This design was run with a modified .lib file in place of the original IHP SG13G2 PDK's. Gate delays, capacitances and power were changed (see the excerpt below), so these are not the results of the original IHP SG13G2. The PDK's .lef, .gds and wire RC files are unchanged.

<file path="src/rtl/pc_sequencer_if.sv">
// Instruction-memory fetch bus: one outstanding request, response arrives later.
// The sequencer drives the request side; memory drives ready/valid/rdata.
interface pc_sequencer_if;
    logic        imem_req;
    logic [31:0] imem_addr;
    logic        imem_ready;
    logic        imem_valid;
    logic [31:0] imem_rdata;

    modport master (
        output imem_req,
        output imem_addr,
        input  imem_ready,
        input  imem_valid,
        input  imem_rdata
    );

    modport slave (
        input  imem_req,
        input  imem_addr,
        output imem_ready,
        output imem_valid,
        output imem_rdata
    );
endinterface

</file>
<file path="src/rtl/pc_sequencer.sv">
// Fetch-side PC owner: picks the next PC, runs the single-outstanding imem
// handshake, hands words to decode and squashes wrong-path responses.
module pc_sequencer #(
    parameter logic [31:0] RESET_PC   = 32'h0000_0000,
    parameter logic [31:0] EXC_VECTOR = 32'h0000_0080
) (
    input  logic                  clk,
    input  logic                  rst_n,
    input  logic                  stall,
    input  logic                  jump,
    input  logic [31:0]           jump_address,
    input  logic                  branch_taken,
    input  logic [31:0]           branch_target,
    input  logic                  exception,
    input  logic [31:0]           exc_pc,
    pc_sequencer_if.master        mem,
    output logic                  instr_valid,
    output logic [31:0]           instr,
    output logic [31:0]           instr_pc,
    output logic [31:0]           pc,
    output logic [31:0]           epc,
    output logic                  flush,
    output logic                  misaligned
);

    typedef enum logic [1:0] {
        ST_IDLE,
        ST_REQ,
        ST_WAIT,
        ST_DRAIN
    } state_t;

    state_t      state;
    state_t      next_state;
    logic        redirect;
    logic [31:0] target;
    logic        req;
    logic        handshake;
    logic        capture;

    // Redirect priority: exception over taken branch over jump.
    always_comb begin
        redirect = exception | branch_taken | jump;
        target   = jump_address;
        if (exception) begin
            target = EXC_VECTOR;
        end else if (branch_taken) begin
            target = branch_target;
        end
    end

    always_ff @(posedge clk or negedge rst_n) begin
        if (!rst_n) begin
            state <= ST_IDLE;
        end else begin
            state <= next_state;
        end
    end

    // A response is only trusted in WAIT; a redirect turns any accepted
    // address into wrong-path, which DRAIN then swallows.
    always_comb begin
        next_state = state;
        req        = 1'b0;
        handshake  = 1'b0;
        capture    = 1'b0;
        case (state)
            ST_IDLE: begin
                next_state = ST_REQ;
            end
            ST_REQ: begin
                req       = !(instr_valid && stall);
                handshake = req && mem.imem_ready;
                if (handshake) begin
                    next_state = redirect ? ST_DRAIN : ST_WAIT;
                end
            end
            ST_WAIT: begin
                if (mem.imem_valid) begin
                    capture    = !redirect;
                    next_state = ST_REQ;
                end else if (redirect) begin
                    next_state = ST_DRAIN;
                end
            end
            ST_DRAIN: begin
                if (mem.imem_valid) begin
                    next_state = ST_REQ;
                end
            end
            default: begin
                next_state = ST_IDLE;
            end
        endcase
    end

    assign mem.imem_req  = req;
    assign mem.imem_addr = pc;

    always_ff @(posedge clk or negedge rst_n) begin
        if (!rst_n) begin
            pc         <= RESET_PC;
            epc        <= 32'h0;
            flush      <= 1'b0;
            misaligned <= 1'b0;
        end else begin
            flush      <= redirect;
            misaligned <= redirect && (target[1:0] != 2'b00);
            if (redirect) begin
                pc <= target & ~32'h3;
            end else if (capture) begin
                pc <= pc + 32'd4;
            end
            if (exception) begin
                epc <= exc_pc;
            end
        end
    end

    // The decode slot is held under stall but a redirect always empties it.
    always_ff @(posedge clk or negedge rst_n) begin
        if (!rst_n) begin
            instr_valid <= 1'b0;
            instr       <= 32'h0;
            instr_pc    <= 32'h0;
        end else begin
            if (redirect) begin
                instr_valid <= 1'b0;
            end else if (capture) begin
                instr_valid <= 1'b1;
            end else if (!stall) begin
                instr_valid <= 1'b0;
            end
            if (capture) begin
                instr    <= mem.imem_rdata;
                instr_pc <= pc;
            end
        end
    end

endmodule

</file>
<file path="src/flat_wrapper.sv">
// flat-port wrapper written by rule: the top's interface ports become plain ports
module pc_sequencer_flat 
#(
    parameter logic [31:0] RESET_PC   = 32'h0000_0000,
    parameter logic [31:0] EXC_VECTOR = 32'h0000_0080
)
  (clk, rst_n, stall, jump, jump_address, branch_taken, branch_target, exception, exc_pc, instr_valid, instr, instr_pc, pc, epc, flush, misaligned, mem_imem_req, mem_imem_addr, mem_imem_ready, mem_imem_valid, mem_imem_rdata);
  pc_sequencer_if mem_i ();
  input  logic clk;
  input  logic rst_n;
  input  logic stall;
  input  logic jump;
  input  logic [31:0] jump_address;
  input  logic branch_taken;
  input  logic [31:0] branch_target;
  input  logic exception;
  input  logic [31:0] exc_pc;
  output logic instr_valid;
  output logic [31:0] instr;
  output logic [31:0] instr_pc;
  output logic [31:0] pc;
  output logic [31:0] epc;
  output logic flush;
  output logic misaligned;
  output wire logic [$bits(mem_i.imem_req)-1:0] mem_imem_req;
  output wire logic [$bits(mem_i.imem_addr)-1:0] mem_imem_addr;
  input wire logic [$bits(mem_i.imem_ready)-1:0] mem_imem_ready;
  input wire logic [$bits(mem_i.imem_valid)-1:0] mem_imem_valid;
  input wire logic [$bits(mem_i.imem_rdata)-1:0] mem_imem_rdata;
  assign mem_imem_req = mem_i.imem_req;
  assign mem_imem_addr = mem_i.imem_addr;
  assign mem_i.imem_ready = mem_imem_ready;
  assign mem_i.imem_valid = mem_imem_valid;
  assign mem_i.imem_rdata = mem_imem_rdata;
  pc_sequencer #(.RESET_PC(RESET_PC), .EXC_VECTOR(EXC_VECTOR)) u_core (.clk(clk), .rst_n(rst_n), .stall(stall), .jump(jump), .jump_address(jump_address), .branch_taken(branch_taken), .branch_target(branch_target), .exception(exception), .exc_pc(exc_pc), .mem(mem_i), .instr_valid(instr_valid), .instr(instr), .instr_pc(instr_pc), .pc(pc), .epc(epc), .flush(flush), .misaligned(misaligned));
endmodule
</file>
<file path="config.mk">
export PLATFORM = ihp-sg13g2
export DESIGN_NAME = pc_sequencer_flat
export DESIGN_NICKNAME = d
export VERILOG_FILES = /design/src/rtl/pc_sequencer_if.sv /design/src/rtl/pc_sequencer.sv /design/src/flat_wrapper.sv
export SDC_FILE = /design/constraint.sdc
export NUM_CORES = 1
export LEC_CHECK = 0
export ABC_AREA = 0
export ABC_CLOCK_PERIOD_IN_PS = 900
export BUFFER_PORTS_ARGS = -buffer_cell sg13g2_buf_1
export CORE_MARGIN = 24
export CORE_UTILIZATION = 45
export DETAILED_ROUTE_END_ITERATION = 12
export GPL_TIMING_DRIVEN = 0
export LIB_FILES = /design/modified/sg13g2_stdcell_typ_1p20V_25C.lib
export MAX_ROUTING_LAYER = Metal4
export PLACE_DENSITY = 0.83
export SLEW_MARGIN = 30
export SYNTH_ARGS = -nofsm -noshare
export SYNTH_HDL_FRONTEND = slang
export SYNTH_SLANG_ARGS = --single-unit
export TNS_END_PERCENT = 5
</file>
<file path="constraint.sdc">
create_clock -name clk -period 0.9 [get_ports clk]
set_input_delay 0.045 -clock clk [delete_from_list [all_inputs] [get_ports clk]]
set_output_delay 0.045 -clock clk [all_outputs]
set_load 0.05 [all_outputs]
</file>
<file path="ihp-sg13g2_excerpts/config.mk">
# From ihp-sg13g2/config.mk (excerpt)
# The design's config.mk overrides what is set with ?=.
export DONT_USE_CELLS += \
sg13g2_lgcp_1 \
sg13g2_sighold \
sg13g2_slgcp_1 \
sg13g2_dfrbp_2
export IO_PLACER_V ?= Metal2
export IO_PLACER_H ?= Metal3
export CORE_MARGIN ?= 17.5
export PLACE_DENSITY ?= 0.65
export MIN_ROUTING_LAYER    ?= Metal2
export MAX_ROUTING_LAYER    ?= Metal5
</file>
<file path="ihp-sg13g2_excerpts/tech.lef">
# From ihp-sg13g2/lef/sg13g2_tech.lef (excerpt)
LAYER Metal2
  TYPE ROUTING ;
  DIRECTION VERTICAL ;
  PITCH 0.48 ;
  WIDTH 0.20 ;
END Metal2
LAYER Metal3
  TYPE ROUTING ;
  DIRECTION HORIZONTAL ;
  PITCH 0.42 ;
  WIDTH 0.20 ;
END Metal3
LAYER Metal4
  TYPE ROUTING ;
  DIRECTION VERTICAL ;
  PITCH 0.48 ;
  WIDTH 0.20 ;
END Metal4
LAYER Metal5
  TYPE ROUTING ;
  DIRECTION HORIZONTAL ;
  PITCH 0.42 ;
  WIDTH 0.20 ;
END Metal5
# From ihp-sg13g2/lef/sg13g2_stdcell.lef (excerpt)
SITE CoreSite
  CLASS CORE ;
  SIZE 0.48 BY 3.78 ;
END CoreSite
</file>
<file path="ihp-sg13g2_excerpts/setRC.tcl">
# From ihp-sg13g2/setRC.tcl (excerpt)
# Resistance in kohm and capacitance in pF, per um of wire. Final timing uses extracted values instead.
set_layer_rc -layer Metal2 -resistance 2.53519E-03 -capacitance 1.69121E-04
set_layer_rc -layer Metal3 -resistance 1.54329E-03 -capacitance 1.82832E-04
set_layer_rc -layer Metal4 -resistance 6.31424E-04 -capacitance 1.66454E-04
set_layer_rc -layer Metal5 -resistance 6.84051E-04 -capacitance 8.57431E-05
set_wire_rc -signal -resistance 2.07259E-03 -capacitance 1.73072E-04
set_wire_rc -clock -resistance 2.48603E-03 -capacitance 1.44812E-04
</file>
<file path="ihp-sg13g2_excerpts/modified/cells.lib">
/* Modified .lib (not the original IHP SG13G2 values) */
/* Excerpt of the modified library that the flow read. Cells: for some kinds of gate, the type with
   the most total area after synthesis of run 1. Some cells of the worst setup path after layout of
   run 1 are included. Some of that path's arcs have their delay table, with only the index points
   near the path's slews and loads. Where several tables fit an arc's edges, the slowest sets its
   delay; tables that set no delay on this path are left out. The other tables are samples, cut to
   their first index points. Other cells, attributes and tables are omitted. */
/* /design/modified/sg13g2_stdcell_typ_1p20V_25C.lib (modified) */
library (sg13g2_stdcell_typ_1p20V_25C) {
  delay_model : table_lookup;
  capacitive_load_unit (1,pf);
  leakage_power_unit : "1pW";
  time_unit : "1ns";
  voltage_unit : "1V";
  nom_voltage : 1.2;
  power_lut_template (POWER_7x7ds1) {
    variable_1 : input_transition_time;
    variable_2 : total_output_net_capacitance;
  }
  lu_table_template (TIMING_DELAY_7x7ds1) {
    variable_1 : input_net_transition;
    variable_2 : total_output_net_capacitance;
  }
  power_lut_template (passive_POWER_7x1ds1) {
    variable_1 : input_transition_time;
  }
  cell (sg13g2_a21oi_1) {
    area : 9.072;
    cell_leakage_power : 106.464;
    pin (Y) {
      direction : "output";
      function : "!((A1*A2)+B1)";
    }
    pin (A1) {
      direction : "input";
      capacitance : 0.00295364;
    }
    pin (A2) {
      direction : "input";
      capacitance : 0.0029885;
    }
    pin (B1) {
      direction : "input";
      capacitance : 0.00282072;
    }
  }
  cell (sg13g2_a22oi_1) {
    area : 10.8486;
    pin (Y) {
      direction : "output";
      function : "!((A1*A2)+(B1*B2))";
      timing () {
        related_pin : "B2";
        timing_sense : negative_unate;
        timing_type : combinational;
        when : "(A1 * !A2)";
        cell_fall (TIMING_DELAY_7x7ds1) {
          index_1 ("0.0186, 0.0966");
          index_2 ("0.001, 0.0234, 0.039");
          values ( \
            "0.0221457, 0.0822451, 0.123224", \
            "0.0383042, 0.109068, 0.15049" \
          );
        }
      }
    }
    pin (A1) {
      direction : "input";
      capacitance : 0.00304154;
    }
    pin (A2) {
      direction : "input";
      capacitance : 0.00303378;
    }
    pin (B1) {
      direction : "input";
      capacitance : 0.00297711;
    }
    pin (B2) {
      direction : "input";
      capacitance : 0.00295508;
    }
  }
  cell (sg13g2_and2_1) {
    area : 9.072;
    cell_leakage_power : 118.345;
    pin (X) {
      direction : "output";
      function : "(A*B)";
    }
    pin (A) {
      direction : "input";
      capacitance : 0.00266969;
    }
    pin (B) {
      direction : "input";
      capacitance : 0.00266293;
    }
  }
  cell (sg13g2_and3_1) {
    area : 12.7008;
    pin (X) {
      direction : "output";
      function : "(A*B*C)";
      timing () {
        related_pin : "C";
        timing_sense : positive_unate;
        timing_type : combinational;
        cell_rise (TIMING_DELAY_7x7ds1) {
          index_1 ("0.0186, 0.0966, 0.174");
          index_2 ("0.001, 0.0234");
          values ( \
            "0.0875211, 0.151575", \
            "0.1122, 0.176809", \
            "0.129862, 0.195711" \
          );
        }
      }
    }
    pin (A) {
      direction : "input";
      capacitance : 0.00266251;
    }
    pin (B) {
      direction : "input";
      capacitance : 0.00264013;
    }
    pin (C) {
      direction : "input";
      capacitance : 0.0026486;
    }
  }
  cell (sg13g2_buf_1) {
    area : 7.2576;
    cell_leakage_power : 132.38;
    pin (X) {
      direction : "output";
      function : "A";
      internal_power () {
        related_pin : "A";
        rise_power (POWER_7x7ds1) {
          index_1 ("0.0186, 0.0966");
          index_2 ("0.001, 0.0234, 0.039");
          values ( \
            "0.00702874, 0.00753304, 0.00752008", \
            "0.00669495, 0.00710831, 0.00720277" \
          );
        }
      }
    }
    pin (A) {
      direction : "input";
      capacitance : 0.00233129;
    }
  }
  cell (sg13g2_buf_4) {
    area : 14.5152;
    pin (X) {
      direction : "output";
      function : "A";
      timing () {
        related_pin : "A";
        timing_sense : positive_unate;
        timing_type : combinational;
        cell_fall (TIMING_DELAY_7x7ds1) {
          index_1 ("0.0186, 0.0966");
          index_2 ("0.001, 0.0936");
          values ( \
            "0.0312223, 0.063323", \
            "0.0499226, 0.0825275" \
          );
        }
      }
    }
    pin (A) {
      direction : "input";
      capacitance : 0.00381321;
    }
  }
  cell (sg13g2_dfrbpq_1) {
    area : 48.9888;
    cell_leakage_power : 719.828;
    pin (Q) {
      direction : "output";
      function : "IQ";
    }
    pin (CLK) {
      direction : "input";
      capacitance : 0.00310204;
      internal_power () {
        rise_power (passive_POWER_7x1ds1) {
          index_1 ("0.0186, 0.0966");
          values ( \
            "0.00938978, 0.00906142" \
          );
        }
      }
    }
    pin (D) {
      direction : "input";
      capacitance : 0.00158997;
    }
    pin (RESET_B) {
      direction : "input";
      capacitance : 0.00569706;
    }
    ff (IQ,IQN) {
      clear : "RESET_B'";
      clocked_on : "CLK";
      next_state : "D";
    }
  }
  cell (sg13g2_dfrbpq_2) {
    area : 50.8032;
    pin (Q) {
      direction : "output";
      function : "IQ";
      timing () {
        related_pin : "CLK";
        timing_sense : non_unate;
        timing_type : rising_edge;
        cell_rise (TIMING_DELAY_7x7ds1) {
          index_1 ("0.0186, 0.0966");
          index_2 ("0.001, 0.0468, 0.078");
          values ( \
            "0.127284, 0.181826, 0.214931", \
            "0.155821, 0.210357, 0.243436" \
          );
        }
      }
    }
    pin (CLK) {
      direction : "input";
      capacitance : 0.00311255;
    }
    pin (D) {
      direction : "input";
      capacitance : 0.00159407;
    }
    pin (RESET_B) {
      direction : "input";
      capacitance : 0.00574641;
    }
    ff (IQ,IQN) {
      clear : "RESET_B'";
      clocked_on : "CLK";
      next_state : "D";
    }
  }
  cell (sg13g2_inv_1) {
    area : 5.4432;
    cell_leakage_power : 100.175;
    pin (Y) {
      direction : "output";
      function : "!(A)";
      timing () {
        related_pin : "A";
        timing_sense : negative_unate;
        timing_type : combinational;
        cell_rise (TIMING_DELAY_7x7ds1) {
          index_1 ("0.0186, 0.0966");
          index_2 ("0.001, 0.0234, 0.039");
          values ( \
            "0.0133671, 0.055183, 0.0832891", \
            "0.0258917, 0.0827964, 0.112022" \
          );
        }
      }
    }
    pin (A) {
      direction : "input";
      capacitance : 0.00283878;
    }
  }
  cell (sg13g2_mux2_1) {
    area : 18.144;
    cell_leakage_power : 201.998;
    pin (X) {
      direction : "output";
      function : "(!S*A0)+(S*A1)";
      timing () {
        related_pin : "A0";
        timing_sense : positive_unate;
        timing_type : combinational;
        cell_rise (TIMING_DELAY_7x7ds1) {
          index_1 ("0.0186, 0.0966, 0.174");
          index_2 ("0.001, 0.0234, 0.039");
          values ( \
            "0.0458799, 0.0868911, 0.112669", \
            "0.0665036, 0.107708, 0.133542", \
            "0.0805379, 0.122261, 0.148178" \
          );
        }
      }
      internal_power () {
        related_pin : "S";
        rise_power (POWER_7x7ds1) {
          index_1 ("0.0186, 0.0966, 0.174");
          index_2 ("0.001, 0.0234");
          values ( \
            "0.00835063, 0.00870078", \
            "0.0082666, 0.00859899", \
            "0.00823789, 0.00850515" \
          );
        }
      }
    }
    pin (A0) {
      direction : "input";
      capacitance : 0.00344788;
    }
    pin (A1) {
      direction : "input";
      capacitance : 0.00357692;
    }
    pin (S) {
      direction : "input";
      capacitance : 0.00626238;
    }
  }
  cell (sg13g2_nand2_1) {
    area : 7.2576;
    cell_leakage_power : 102.369;
    pin (Y) {
      direction : "output";
      function : "!(A*B)";
    }
    pin (A) {
      direction : "input";
      capacitance : 0.0026262;
    }
    pin (B) {
      direction : "input";
      capacitance : 0.00271009;
    }
  }
  cell (sg13g2_nand4_1) {
    area : 10.8864;
    pin (Y) {
      direction : "output";
      function : "!(A*B*C*D)";
      timing () {
        related_pin : "B";
        timing_sense : negative_unate;
        timing_type : combinational;
        cell_fall (TIMING_DELAY_7x7ds1) {
          index_1 ("0.0186, 0.0966");
          index_2 ("0.001, 0.0234");
          values ( \
            "0.0519929, 0.181915", \
            "0.0708863, 0.205294" \
          );
        }
      }
    }
    pin (A) {
      direction : "input";
      capacitance : 0.00261264;
    }
    pin (B) {
      direction : "input";
      capacitance : 0.00273941;
    }
    pin (C) {
      direction : "input";
      capacitance : 0.00275645;
    }
    pin (D) {
      direction : "input";
      capacitance : 0.0027294;
    }
  }
  cell (sg13g2_nor2_1) {
    area : 7.2576;
    cell_leakage_power : 92.8743;
    pin (Y) {
      direction : "output";
      function : "!(A+B)";
      timing () {
        related_pin : "A";
        timing_sense : negative_unate;
        timing_type : combinational;
        cell_rise (TIMING_DELAY_7x7ds1) {
          index_1 ("0.0186, 0.0966, 0.174");
          index_2 ("0.001, 0.0234, 0.039");
          values ( \
            "0.0218129, 0.0899168, 0.136602", \
            "0.0341175, 0.106101, 0.152943", \
            "0.0408034, 0.120222, 0.167662" \
          );
        }
      }
    }
    pin (A) {
      direction : "input";
      capacitance : 0.00346638;
    }
    pin (B) {
      direction : "input";
      capacitance : 0.00332773;
    }
  }
  cell (sg13g2_o21ai_1) {
    area : 9.072;
    cell_leakage_power : 136.771;
    pin (Y) {
      direction : "output";
      function : "!((A1+A2)*B1)";
      timing () {
        related_pin : "A2";
        timing_sense : negative_unate;
        timing_type : combinational;
        cell_rise (TIMING_DELAY_7x7ds1) {
          index_1 ("0.0186, 0.0966");
          index_2 ("0.001, 0.0234");
          values ( \
            "0.0532203, 0.196891", \
            "0.0799866, 0.229313" \
          );
        }
      }
    }
    pin (A1) {
      direction : "input";
      capacitance : 0.0032704;
    }
    pin (A2) {
      direction : "input";
      capacitance : 0.00324038;
    }
    pin (B1) {
      direction : "input";
      capacitance : 0.00311334;
    }
  }
  cell (sg13g2_or2_1) {
    area : 9.072;
    cell_leakage_power : 140.172;
    pin (X) {
      direction : "output";
      function : "(A+B)";
      timing () {
        related_pin : "A";
        timing_sense : positive_unate;
        timing_type : combinational;
        cell_rise (TIMING_DELAY_7x7ds1) {
          index_1 ("0.0186, 0.0966");
          index_2 ("0.001, 0.0234");
          values ( \
            "0.032129, 0.0697344", \
            "0.0533123, 0.091216" \
          );
        }
      }
    }
    pin (A) {
      direction : "input";
      capacitance : 0.00219719;
    }
    pin (B) {
      direction : "input";
      capacitance : 0.00204444;
    }
  }
  cell (sg13g2_tielo) {
    area : 7.2576;
    cell_leakage_power : 87.3505;
    pin (L_LO) {
      direction : "output";
      function : "0";
    }
  }
  cell (sg13g2_xor2_1) {
    area : 14.5152;
    cell_leakage_power : 231.021;
    pin (X) {
      direction : "output";
      function : "(A^B)";
      timing () {
        related_pin : "A";
        timing_sense : non_unate;
        timing_type : combinational;
        cell_rise (TIMING_DELAY_7x7ds1) {
          index_1 ("0.0186, 0.0966, 0.174");
          index_2 ("0.001, 0.0234, 0.039");
          values ( \
            "0.0317121, 0.10296, 0.151758", \
            "0.0471634, 0.120834, 0.169791", \
            "0.056619, 0.13588, 0.185246" \
          );
        }
      }
    }
    pin (A) {
      direction : "input";
      capacitance : 0.00660706;
    }
    pin (B) {
      direction : "input";
      capacitance : 0.00590595;
    }
  }
}
</file>
# results with the modified .lib
* Cells and area after synthesis of run 1, for the excerpt's cell types *
instances and area
  cell type         number  area of all instances (um^2)
  dfrbpq_1          129     6319.6
  mux2_1            116     2104.7
  buf_1             61      442.7
  nand2_1           47      341.1
  a21oi_1           27      244.9
  o21ai_1           27      244.9
  a22oi_1           19      206.1
  nor2_1            18      130.6
  inv_1             20      108.9
  nand4_1           10      108.9
  or2_1             8       72.6
  and2_1            5       45.4
  and3_1            3       38.1
  xor2_1            2       29.0
  tielo             1       7.3
  other types (20)  87      1052.4
  total             580     11497.1

* Worst setup path after layout of run 1, arc by arc *
Extracted parasitics: loads include the wires, and delays are computed at the effective capacitance, not at the whole load.

start of the path
  path type = register -> register
  clock arrival at the launching flip-flop = 0.1620 ns

arc by arc
  cell type  arc     edges       input wire delay (ns)  input slew (ns)  load capacitance (pF)  arc delay (ns)  output arrival (ns)
  dfrbpq_2   CLK->Q  rise->rise  0.0000                 0.0114           0.0182                 0.1451          0.3072
  buf_8      A->X    rise->rise  0.0001                 0.0377           0.0347                 0.0390          0.3463
  and4_2     B->X    rise->rise  0.0007                 0.0152           0.0123                 0.1522          0.4992
  and3_1     C->X    rise->rise  0.0001                 0.0495           0.0101                 0.1235          0.6228
  buf_8      A->X    rise->rise  0.0001                 0.0509           0.0161                 0.0387          0.6615
  buf_8      A->X    rise->rise  0.0001                 0.0114           0.0360                 0.0329          0.6945
  nand4_1    B->Y    rise->fall  0.0004                 0.0149           0.0074                 0.0882          0.7831
  buf_2      A->X    fall->fall  0.0001                 0.1019           0.0126                 0.0574          0.8406
  buf_4      A->X    fall->fall  0.0001                 0.0169           0.0134                 0.0351          0.8758
  o21ai_1    A2->Y   fall->rise  0.0002                 0.0124           0.0066                 0.0868          0.9628
  a22oi_1    B2->Y   rise->fall  0.0001                 0.0893           0.0045                 0.0476          1.0104

at the end point
  data arrival time = 1.0105 ns
  data required time = 0.9726 ns
  path slack = -0.0378 ns

# results with the modified .lib
==> results of run 1 <==
-- placed cells by master (no fill, tap or decap), types with 18 or more instances in the layout --
| master | count |
|---|---|
| nand3_1 | 19 |
| nand2_1 | 47 |
| a22oi_1 | 19 |
| buf_8 | 38 |
| nor2_1 | 18 |
| mux2_1 | 116 |
| dlygate4sd3_1 | 66 |
| dfrbpq_1 | 117 |
| inv_1 | 21 |
| buf_1 | 409 |
| o21ai_1 | 27 |
| a21oi_1 | 27 |
-- synthesized netlist by cell type (3+ instances only) --
master	number	share of area, %
a21o_1	12	1.3
a21oi_1	27	2.1
a221oi_1	5	0.63
a22oi_1	19	1.8
and2_1	5	0.39
and3_1	3	0.33
buf_1	61	3.9
buf_2	8	0.63
buf_8	4	0.82
dfrbpq_1	129	55
inv_1	20	0.95
mux2_1	116	18
nand2_1	47	3.0
nand2b_1	3	0.24
nand3_1	19	1.5
nand3b_1	6	0.66
nand4_1	10	0.95
nor2_1	18	1.1
nor2b_1	4	0.32
nor3_1	9	0.71
nor4_1	4	0.38
o21ai_1	27	2.1
or2_1	8	0.63
or4_1	3	0.38
-- cells by family (layout without fill, tap and decap cells) --
kind of cell              Yosys count  in the layout
DFF                               129            129
AOI/OAI and AO/OA                  90             90
and+or+nand+nor                   146            146
muxes                             117            117
other                               1              6
buffers and inverters              95            564
xor gates and xnor gates            2              2
-- worst max path at each step --
stage | startpoint | endpoint | slack [ns] | depth (start not counted)
finish | u_core.mem.imem_addr[7] | u_core.mem.imem_addr[29] | -0.04 | 10
global route | u_core.mem.imem_addr[7] | u_core.mem.imem_addr[25] | -0.06 | 10
CTS | u_core.mem.imem_addr[9] | u_core.mem.imem_addr[31] | 0.002 | 6
detailed placement | u_core.mem.imem_addr[14] | u_core.mem.imem_addr[31] | -0.11 | 7
global placement | rst_n | u_core.instr_pc[11] | -0.94 | 1
floorplan | u_core.mem.imem_addr[3] | u_core.mem.imem_addr[31] | 0.004 | 6
-- power by group through the flow --
stage               logic, mW  registers [mW]  clock network, mW
finish                   2.01            7.05               8.81
global route             2.11            7.07               9.08
CTS                      1.97            7.03               8.74
detailed placement       1.73            7.05                  0
global placement         1.66            7.06                  0
floorplan               0.641            7.46                  0
-- critical path, delay by kind of cell, from the launching register on --
kind,cells,cell delay [ns]
AND/OR/NAND/NOR,3,0.36
AO/OA/AOI/OAI,2,0.14
buffers and inverters,5,0.21
flip-flops,1,0.15
-- cell type report --
| class | count | share of cell area, % |
|---|---|---|
| Timing Repair Buffer | 417 | 21.8 |
| Multi-Input combinational cell | 355 | 26.4 |
| Clock buffer | 51 | 9.06 |
| Sequential cell | 129 | 37.8 |
| Tie cell | 6 | 0.260 |
| Buffer | 74 | 3.92 |
| Inverter | 21 | 0.693 |
| Clock inverter | 1 | 0.0325 |
-- layer usage --
layer	GRT usage [%]	part of all wire (%)	vias to the layer above
Metal5	-	0	-
Metal4	0.371	3.8	0
Metal3	19.1	47	225
Metal1	-	-	3065
Metal2	27.6	49	2994
-- per-stage QoR --
| step | hold WS (ns) | setup TNS, ns |
|---|---|---|
| 5_1_grt | 0.0419 | -0.367 |
| 4_1_cts | 0.00112 | 0 |
| 3_5_place_dp | 0.157 | -3.85 |
| 6_report | 0.0350 | -0.136 |
| 3_3_place_gp | 0.150 | -116.54 |
| 2_1_floorplan | 0.114 | 0 |
-- registers in the layout, summed over array words and instances (netlist names) --
register              flops
u_core.instr_pc          30
u_core.epc               32
u_core.misaligned         1
u_core.state              2
u_core.flush              1
u_core.mem.imem_addr     30
u_core.instr             32
u_core.instr_valid        1
-- what timing repair did --
action / in CTS / in global routing
pin swaps: 5 / 8
gates resized for setup: 5 / 9
setup buffers: 10 / 6
endpoints found under the hold margin: 65 / 1
hold buffers: 65 / 1
setup endpoints to repair: 10 / 14
==> key figures, run 1 <==
Status
  – Status: finished, violations left
  – Failing checks: fanout limit, setup timing

Synthesis
  – Ys Warns: 1
  – Mux contribution to synthesized area: 18.5%
  – Avg Synthesized Cell Area: 19.8 µm²
  – Sequential share of the synthesized area: 55.0%
  – XOR/XNOR share of the synthesized area: 0.253%
  – Post-synthesis cell area: 11,500 µm²
  – Largest family of logic cells by synthesized area: multiplexers
  – Yosys cell types: 35
  – Post-synthesis simple-gate area fraction: 11.5%
  – Synthesized flop and latch total: 129
  – Complex-gate fraction of the synthesized area: 8.01%
  – Mapped Cells: 580
  – Ys flop type: dfrbpq_1

CTS
  – Reg clk slew, reported paths: 0.01 ns
  – Clk root buf: buf_8
  – CTS max path bufs: 3
  – CTS Buf Count: 49
  – Clock Sinks: 129
  – H-tree levels: 5
  – CTS tree: done
  – Clock Latency Late Sink: 0.17 ns

Critical path
  – Worst Path Max Fanout: 8
  – Worst-path cell chain: buf_8, and4_2, and3_1, buf_8, buf_8, nand4_1, buf_2, buf_4, o21ai_1, a22oi_1
  – CP Launch Type: flip-flop
  – Crit-path max cell delay: 0.15 ns
  – Critical R2R Capture: u_core.mem.imem_addr[29]
  – CP max stage cell: dfrbpq_2
  – Flop-to-flop setup slack: -0.04 ns
  – RR Startpoint: u_core.mem.imem_addr[7]
  – Crit end category: flip-flop
  – Reg2reg path depth: 10
  – CP arrival: 1.01 ns
  – Critical Path RT: 0.97 ns
  – Most common cell on crit path: buf_8
  – Critical path class: flip-flop to flip-flop

Route
  – Routed Metal2 length: 18,800 µm
  – Routed len/inst: 36.6 µm
  – DRC viols: 0
  – Vias per cell: 5.96
  – Detailed Routing Iterations Pass 1: 5
  – Vias: 6,284
  – Iter 0 DRT Violations: 272
  – Final ANT Viol Nets: 0
  – WL final: 38,600 µm
  – Routed wl Metal3: 18,300 µm
  – Routed wire length on Metal4: 1450 µm

Worst hold path
  – Hold endpoint: u_core.state[1]
  – Worst Hold Class: input pin to flip-flop
  – Hold path depth: 3
  – Hold Startpoint: mem_imem_valid

Layout
  – Share of cells above drive strength 1: 8.44%
  – Fill cells: 1,090
  – Final net count: 1,189
  – Sequential Area: 6340 µm²
  – Final core occ: 67.6%
  – Synth-to-Final Area Change: 45.7%
  – Multi-input gate area: 4420 µm²
  – Non-filler cells, final: 1,054
  – Finished Cell Area: 16,800 µm²
  – Antenna Cells: 0

Power
  – Sequential Power Share: 39.4%
  – Switch share: 20.7%
  – Pwr per Cell Area: 1070 nW/µm²
  – P_sw: 3.70 mW
  – Pwr Total: 17.9 mW
  – Clock share of power: 49.3%
  – Internal power: 14.2 mW
  – Worst VDD drop: 13.4 mV
  – Pleak: 910 nW
  – Logic gate share of total power: 11.3%

Floorplan
  – Io pins: 300
  – Starting Density: 46.4%
  – Cell Rows: 41
  – Die Ht: 208 µm
  – Die Wd: 208 µm
  – Core area: 24,800 µm²
  – Die area: 43,200 µm²
  – Tapcell Cnt: 0

Timing
  – Max-slew violations: 0
  – Post-route minimum period: 0.938 ns
  – RSZ-0062 raised after global routing: true
  – Setup Skew: 0.0119 ns
  – Max-fanout violation count: 1
  – Final WS setup: -0.0378 ns
  – Crit share post-route: 104%
  – Max_slew headroom: 91.4%
  – Final-report hold violation count: 0
  – Worst slew pin tran: 0.215 ns
  – FMAX: 1070 MHz
  – # setup viols final: 7

GRT
  – Largest net degree at the start of global routing: 17
  – Total grt overflow: 0
  – Antenna violations before repair: 0
  – First-pass GRT wire length: 54,600 µm
  – Vias in the first global route: 6,558
  – Total Routing Usage GR: 16.0%

Place
  – Dpl ws: -0.105 ns
  – Placed Instances: 920
  – Placed Area: 14,000 µm²
  – Placer Congestion: 0.762
  – Buffers added on ports: 290
  – Post-DP HPWL: 27,600 µm

Flow run
  – MaxCap Viol Count: 0
No activity file was read; power rests on OpenSTA's default activity.
==> inputs of run 2 (changes only) <==
--- a/config.mk
+++ b/config.mk
@@ -6,8 +6,9 @@
 export NUM_CORES = 1
 export LEC_CHECK = 0
 export ABC_AREA = 0
-export ABC_CLOCK_PERIOD_IN_PS = 900
+export ABC_CLOCK_PERIOD_IN_PS = 800
 export BUFFER_PORTS_ARGS = -buffer_cell sg13g2_buf_1
+export CAP_MARGIN = 20
 export CORE_MARGIN = 24
 export CORE_UTILIZATION = 45
 export DETAILED_ROUTE_END_ITERATION = 12
==> constraint.sdc (replaced) <==
create_clock -name clk -period 0.8 [get_ports clk]
set_input_delay 0.04 -clock clk [delete_from_list [all_inputs] [get_ports clk]]
set_output_delay 0.04 -clock clk [all_outputs]
set_load 0.05 [all_outputs]
# results with the modified .lib
==> key figures, run 2 (synthesis gave the netlist of run 1 again) <==
Floorplan
  – Io pins: 300
  – Core area: 24,800 µm²
  – Tapcell Cnt: 0
  – Die area: 43,200 µm²
  – Die Ht: 208 µm
  – Starting Density: 46.4%
  – Cell Rows: 41
  – Die Wd: 208 µm

Route
  – Vias per cell: 5.98
  – Vias: 6,334
  – DRC viols: 0
  – Iter 0 DRT Violations: 373
  – Routed len/inst: 35.9 µm
  – Detailed Routing Iterations Pass 1: 5
  – WL final: 38,000 µm
  – Final ANT Viol Nets: 0

Timing
  – Final-report hold violation count: 0
  – FMAX: 1110 MHz
  – Crit share post-route: 113%
  – Setup Skew: 0.0118 ns
  – Post-route minimum period: 0.901 ns
  – RSZ-0062 raised after global routing: true
  – # setup viols final: 16
  – Max-slew violations: 0
  – Final WS setup: -0.101 ns
  – Max-fanout violation count: 1
  – Worst slew pin tran: 0.204 ns
  – Setup_tns: -0.960 ns
  – Max_slew headroom: 91.8%

Status
  – Failing checks: fanout limit, setup timing
  – Status: finished, violations left

Place
  – Placed Area: 14,000 µm²
  – Dpl ws: -0.217 ns
  – Buffers added on ports: 290
  – Post-DP HPWL: 27,200 µm
  – Placer Congestion: 0.759

Layout
  – Final net count: 1,195
  – Final core occ: 67.9%
  – Sequential Area: 6340 µm²
  – Most frequent cells in the layout: buf_1, mux2_1, dfrbpq_1
  – Share of cells above drive strength 1: 9.62%
  – Finished Cell Area: 16,800 µm²
  – Most common cell after layout, fill and taps aside: buf_1
  – Antenna Cells: 0
  – Biggest regs: u_core.epc x32, u_core.instr x32
  – Fill cells: 1,081
  – Synth-to-Final Area Change: 46.4%
  – Multi-input gate area: 4430 µm²

CTS
  – Clock Latency Late Sink: 0.17 ns
  – Reg clk slew, reported paths: 0.01 ns
  – Clock Sinks: 129
  – Clk root buf: buf_8
  – CTS Buf Count: 49
  – CTS tree: done
  – H-tree levels: 5
  – CTS max path bufs: 3

Critical path
  – Critical path origin: u_core.mem.imem_addr[7]
  – Crit-path max cell delay: 0.16 ns
  – Worst-path cell chain: buf_8, and4_2, and3_1, buf_8, buf_16, nand4_1, buf_2, o21ai_1, a221oi_1
  – Reg2reg path depth: 9
  – Worst path top cell family by delay: simple AND/OR/NAND/NOR gates
  – Crit end category: flip-flop
  – Critical Path RT: 0.88 ns
  – CP Launch Type: flip-flop
  – CP max stage cell: and4_2
  – CP arrival: 0.98 ns
  – Critical R2R Capture: u_core.mem.imem_addr[27]
  – RR Startpoint: u_core.mem.imem_addr[7]
  – Most common cell on crit path: buf_8
  – Worst Path Max Fanout: 6
  – Flop-to-flop setup slack: -0.10 ns
  – Buf/Inv on CP: 4
  – Critical path class: flip-flop to flip-flop

Worst hold path
  – Worst Hold Class: input pin to flip-flop
  – Hold path depth: 3
  – Hold endpoint: u_core.state[1]
  – Hold Startpoint: mem_imem_valid

Power
  – Worst VDD drop: 19.6 mV
  – Pwr Total: 20.0 mW
  – Pleak: 902 nW
  – Pwr per Cell Area: 1190 nW/µm²

Flow run
  – MaxCap Viol Count: 0

GRT
  – Vias in the first global route: 6,573
  – First-pass GRT wire length: 53,600 µm
  – Total grt overflow: 0
  – Antenna violations before repair: 0
  – Largest net degree at the start of global routing: 17
  – Total Routing Usage GR: 15.7%
[run 2: report_power, final]
part,internal [mW],switching (mW),total (mW)
Combinational,0.890,1.37,2.26
Clock,7.30,2.54,9.84
Sequential,7.75,0.181,7.93
[run 2: through the flow]
stage / hold WS (ns) / std cells
after global routing: 0.0184 / 1060
after detailed placement: 0.153 / 922
after floorplan: 0.109 / 585
final: 0.0268 / 1060
after global placement: 0.146 / 875
after CTS: 0.0192 / 1050
[run 2: timing repair]
item | CTS | global route
setup endpoints to repair | 70 | 55
setup buffers | 10 | 11
pin swaps | 11 | 8
resized for setup | 18 | 13
hold endpoints to repair | 66 | 0
hold buffers | 66 | 0
[run 2: per-layer routing]
metal / track usage [%] / routed length, µm / up-vias
Metal1: - / - / 3073
Metal2: 27.1 / 18600 / 3005
Metal3: 18.8 / 17800 / 256
Metal4: 0.206 / 1600 / 0
Metal5: - / 0 / -
[run 2: area by class of cell]
type	count	area share (%)
buffer	73	3.65
clock buffer	51	9.02
clock inverter	1	0.0323
inverter	21	0.690
multi-input combinational	355	26.3
sequential	129	37.7
tie	6	0.259
timing repair buffer	424	22.3
[run 2: worst min-delay path, stage by stage]
cell,delay (ns)
buf_1,0.04
nand2b_1,0.06
nand2_1,0.03
[run 2: how the worst max path moves through the flow]
stage	end	slack, ns	cells past startpoint
6_report	u_core.mem.imem_addr[27]	-0.10	9
4_1_cts	u_core.mem.imem_addr[27]	-0.11	9
2_1_floorplan	u_core.mem.imem_addr[31]	-0.09	7
5_1_grt	u_core.mem.imem_addr[19]	-0.11	8
3_5_place_dp	u_core.mem.imem_addr[31]	-0.22	7
3_3_place_gp	u_core.mem.imem_addr[11]	-1.02	1
==> inputs of run 3 (changes only) <==
--- a/config.mk
+++ b/config.mk
@@ -16,6 +16,7 @@
 export LIB_FILES = /design/modified/sg13g2_stdcell_typ_1p20V_25C.lib
 export MAX_ROUTING_LAYER = Metal4
 export PLACE_DENSITY = 0.83
+export RECOVER_POWER = 100
 export SLEW_MARGIN = 30
 export SYNTH_ARGS = -nofsm -noshare
 export SYNTH_HDL_FRONTEND = slang
# results with the modified .lib
==> key figures, run 3 (synthesis gave the netlist of run 1 again) <==
Timing
  – Max-slew violations: 0
  – Post-route minimum period: 0.901 ns
  – Final WS setup: -0.101 ns
  – Crit share post-route: 113%
  – FMAX: 1110 MHz
  – Setup Skew: 0.0118 ns
  – Worst slew pin tran: 0.204 ns
  – # setup viols final: 18
  – Worst-case hold slack: 0.0268 ns
  – Max-fanout violation count: 1
  – Max_slew headroom: 91.9%
  – Final-report hold violation count: 0
  – RSZ-0062 raised after global routing: true

GRT
  – Antenna violations before repair: 0
  – Total Routing Usage GR: 15.7%
  – Largest net degree at the start of global routing: 17
  – First-pass GRT wire length: 53,600 µm
  – Vias in the first global route: 6,573
  – Total grt overflow: 0

CTS
  – CTS Buf Count: 49
  – Reg clk slew, reported paths: 0.01 ns
  – CTS tree: done
  – Clock Latency Late Sink: 0.17 ns
  – Clock Sinks: 129
  – CTS max path bufs: 3
  – Clk root buf: buf_8
  – H-tree levels: 5

Critical path
  – Critical path class: flip-flop to flip-flop
  – Critical Path RT: 0.88 ns
  – CP arrival: 0.98 ns
  – Crit end category: flip-flop
  – Worst Path Max Fanout: 6
  – CP Launch Type: flip-flop
  – Flop-to-flop setup slack: -0.10 ns

Layout
  – Final net count: 1,195
  – Share of cells above drive strength 1: 9.34%
  – Biggest regs: u_core.epc x32, u_core.instr x32
  – Final core occ: 67.9%
  – Non-filler cells, final: 1,060
  – Most common cell after layout, fill and taps aside: buf_1
  – Antenna Cells: 0
  – Most frequent cells in the layout: buf_1, dfrbpq_1, mux2_1
  – Finished Cell Area: 16,800 µm²
  – Synth-to-Final Area Change: 46.3%

Place
  – Placed Instances: 922
  – Post-DP HPWL: 27,200 µm
  – Placer Congestion: 0.759
  – Dpl ws: -0.217 ns
  – Buffers added on ports: 290
  – Placed Area: 14,000 µm²

Route
  – Detailed Routing Iterations Pass 1: 5
  – Iter 0 DRT Violations: 374
  – Vias: 6,331
  – Vias per cell: 5.97
  – WL final: 38,000 µm
  – DRC viols: 0
  – Final ANT Viol Nets: 0
  – Routed len/inst: 35.9 µm

Floorplan
  – Die Ht: 208 µm
  – Die area: 43,200 µm²
  – Tapcell Cnt: 0
  – Die Wd: 208 µm
  – Starting Density: 46.4%
  – Io pins: 300
  – Cell Rows: 41
  – Core area: 24,800 µm²

Power
  – Worst VDD drop: 19.6 mV
  – Pwr per Cell Area: 1190 nW/µm²
  – Pleak: 903 nW

Worst hold path
  – Worst Hold Class: input pin to flip-flop

Status
  – Status: finished, violations left
  – Failing checks: fanout limit, setup timing

Flow run
  – MaxCap Viol Count: 0
## run 3: area by class of cell
| class | count | area (µm²) |
|---|---|---|
| Clock inverter | 1 | 5.44 |
| Clock buffer | 51 | 1520 |
| Timing Repair Buffer | 424 | 3760 |
| Sequential cell | 129 | 6340 |
| Fill cell | 1080 | 7950 |
| Tie cell | 6 | 43.5 |
| Multi-Input combinational cell | 355 | 4430 |
| Buffer | 73 | 615 |
| Inverter | 21 | 114 |
## run 3: path summary, 6_finish.rpt
path	startpoint	to	cells past startpoint
setup / recovery	u_core.mem.imem_addr[7]	u_core.mem.imem_addr[27]	9
max in group asynchronous	rst_n	u_core.instr_pc[3]	5
hold / removal	mem_imem_valid	u_core.state[1]	3
min in group asynchronous	rst_n	u_core.mem.imem_addr[5]	3
hold reg to reg	u_core.instr_pc[20]	u_core.instr_pc[20]	1
setup reg to reg	u_core.mem.imem_addr[7]	u_core.mem.imem_addr[27]	9
## run 3: worst max-delay path, cell delays in order, from the launching register on
cell      delay [ns]
dfrbpq_2        0.14
buf_8           0.04
and4_2          0.16
and3_1          0.12
buf_8           0.04
buf_16          0.03
nand4_1         0.07
buf_2           0.06
o21ai_1         0.10
a221oi_1        0.06
## run 3: metal layers
layer	GRT usage [%]	wire (µm)
Metal2	27.1	18600
Metal3	18.8	17800
Metal4	0.206	1620
Metal5	-	0
## run 3: metrics by stage
step           power [mW]  TNS, ns
4_1_cts              19.9    -1.03
6_report             20.0    -1.02
3_5_place_dp         9.88   -11.41
3_3_place_gp         9.81  -129.53
5_1_grt              20.5    -1.64
2_1_floorplan        9.12    -1.05
## run 3: power breakdown
| part | switching [mW] | total (mW) | internal, mW |
|---|---|---|---|
| registers | 0.181 | 7.93 | 7.74 |
| logic | 1.37 | 2.26 | 0.890 |
| clock network | 2.54 | 9.84 | 7.30 |
| total | 4.09 | 20.0 | 15.9 |
## run 3: repair_timing
item | 4_1_cts | 5_1_grt
endpoints found under the setup margin | 70 | 55
gates resized for setup | 18 | 13
hold buffers | 66 | 0
pin swaps | 11 | 8
setup buffers | 10 | 11
hold endpoints to repair | 66 | 0
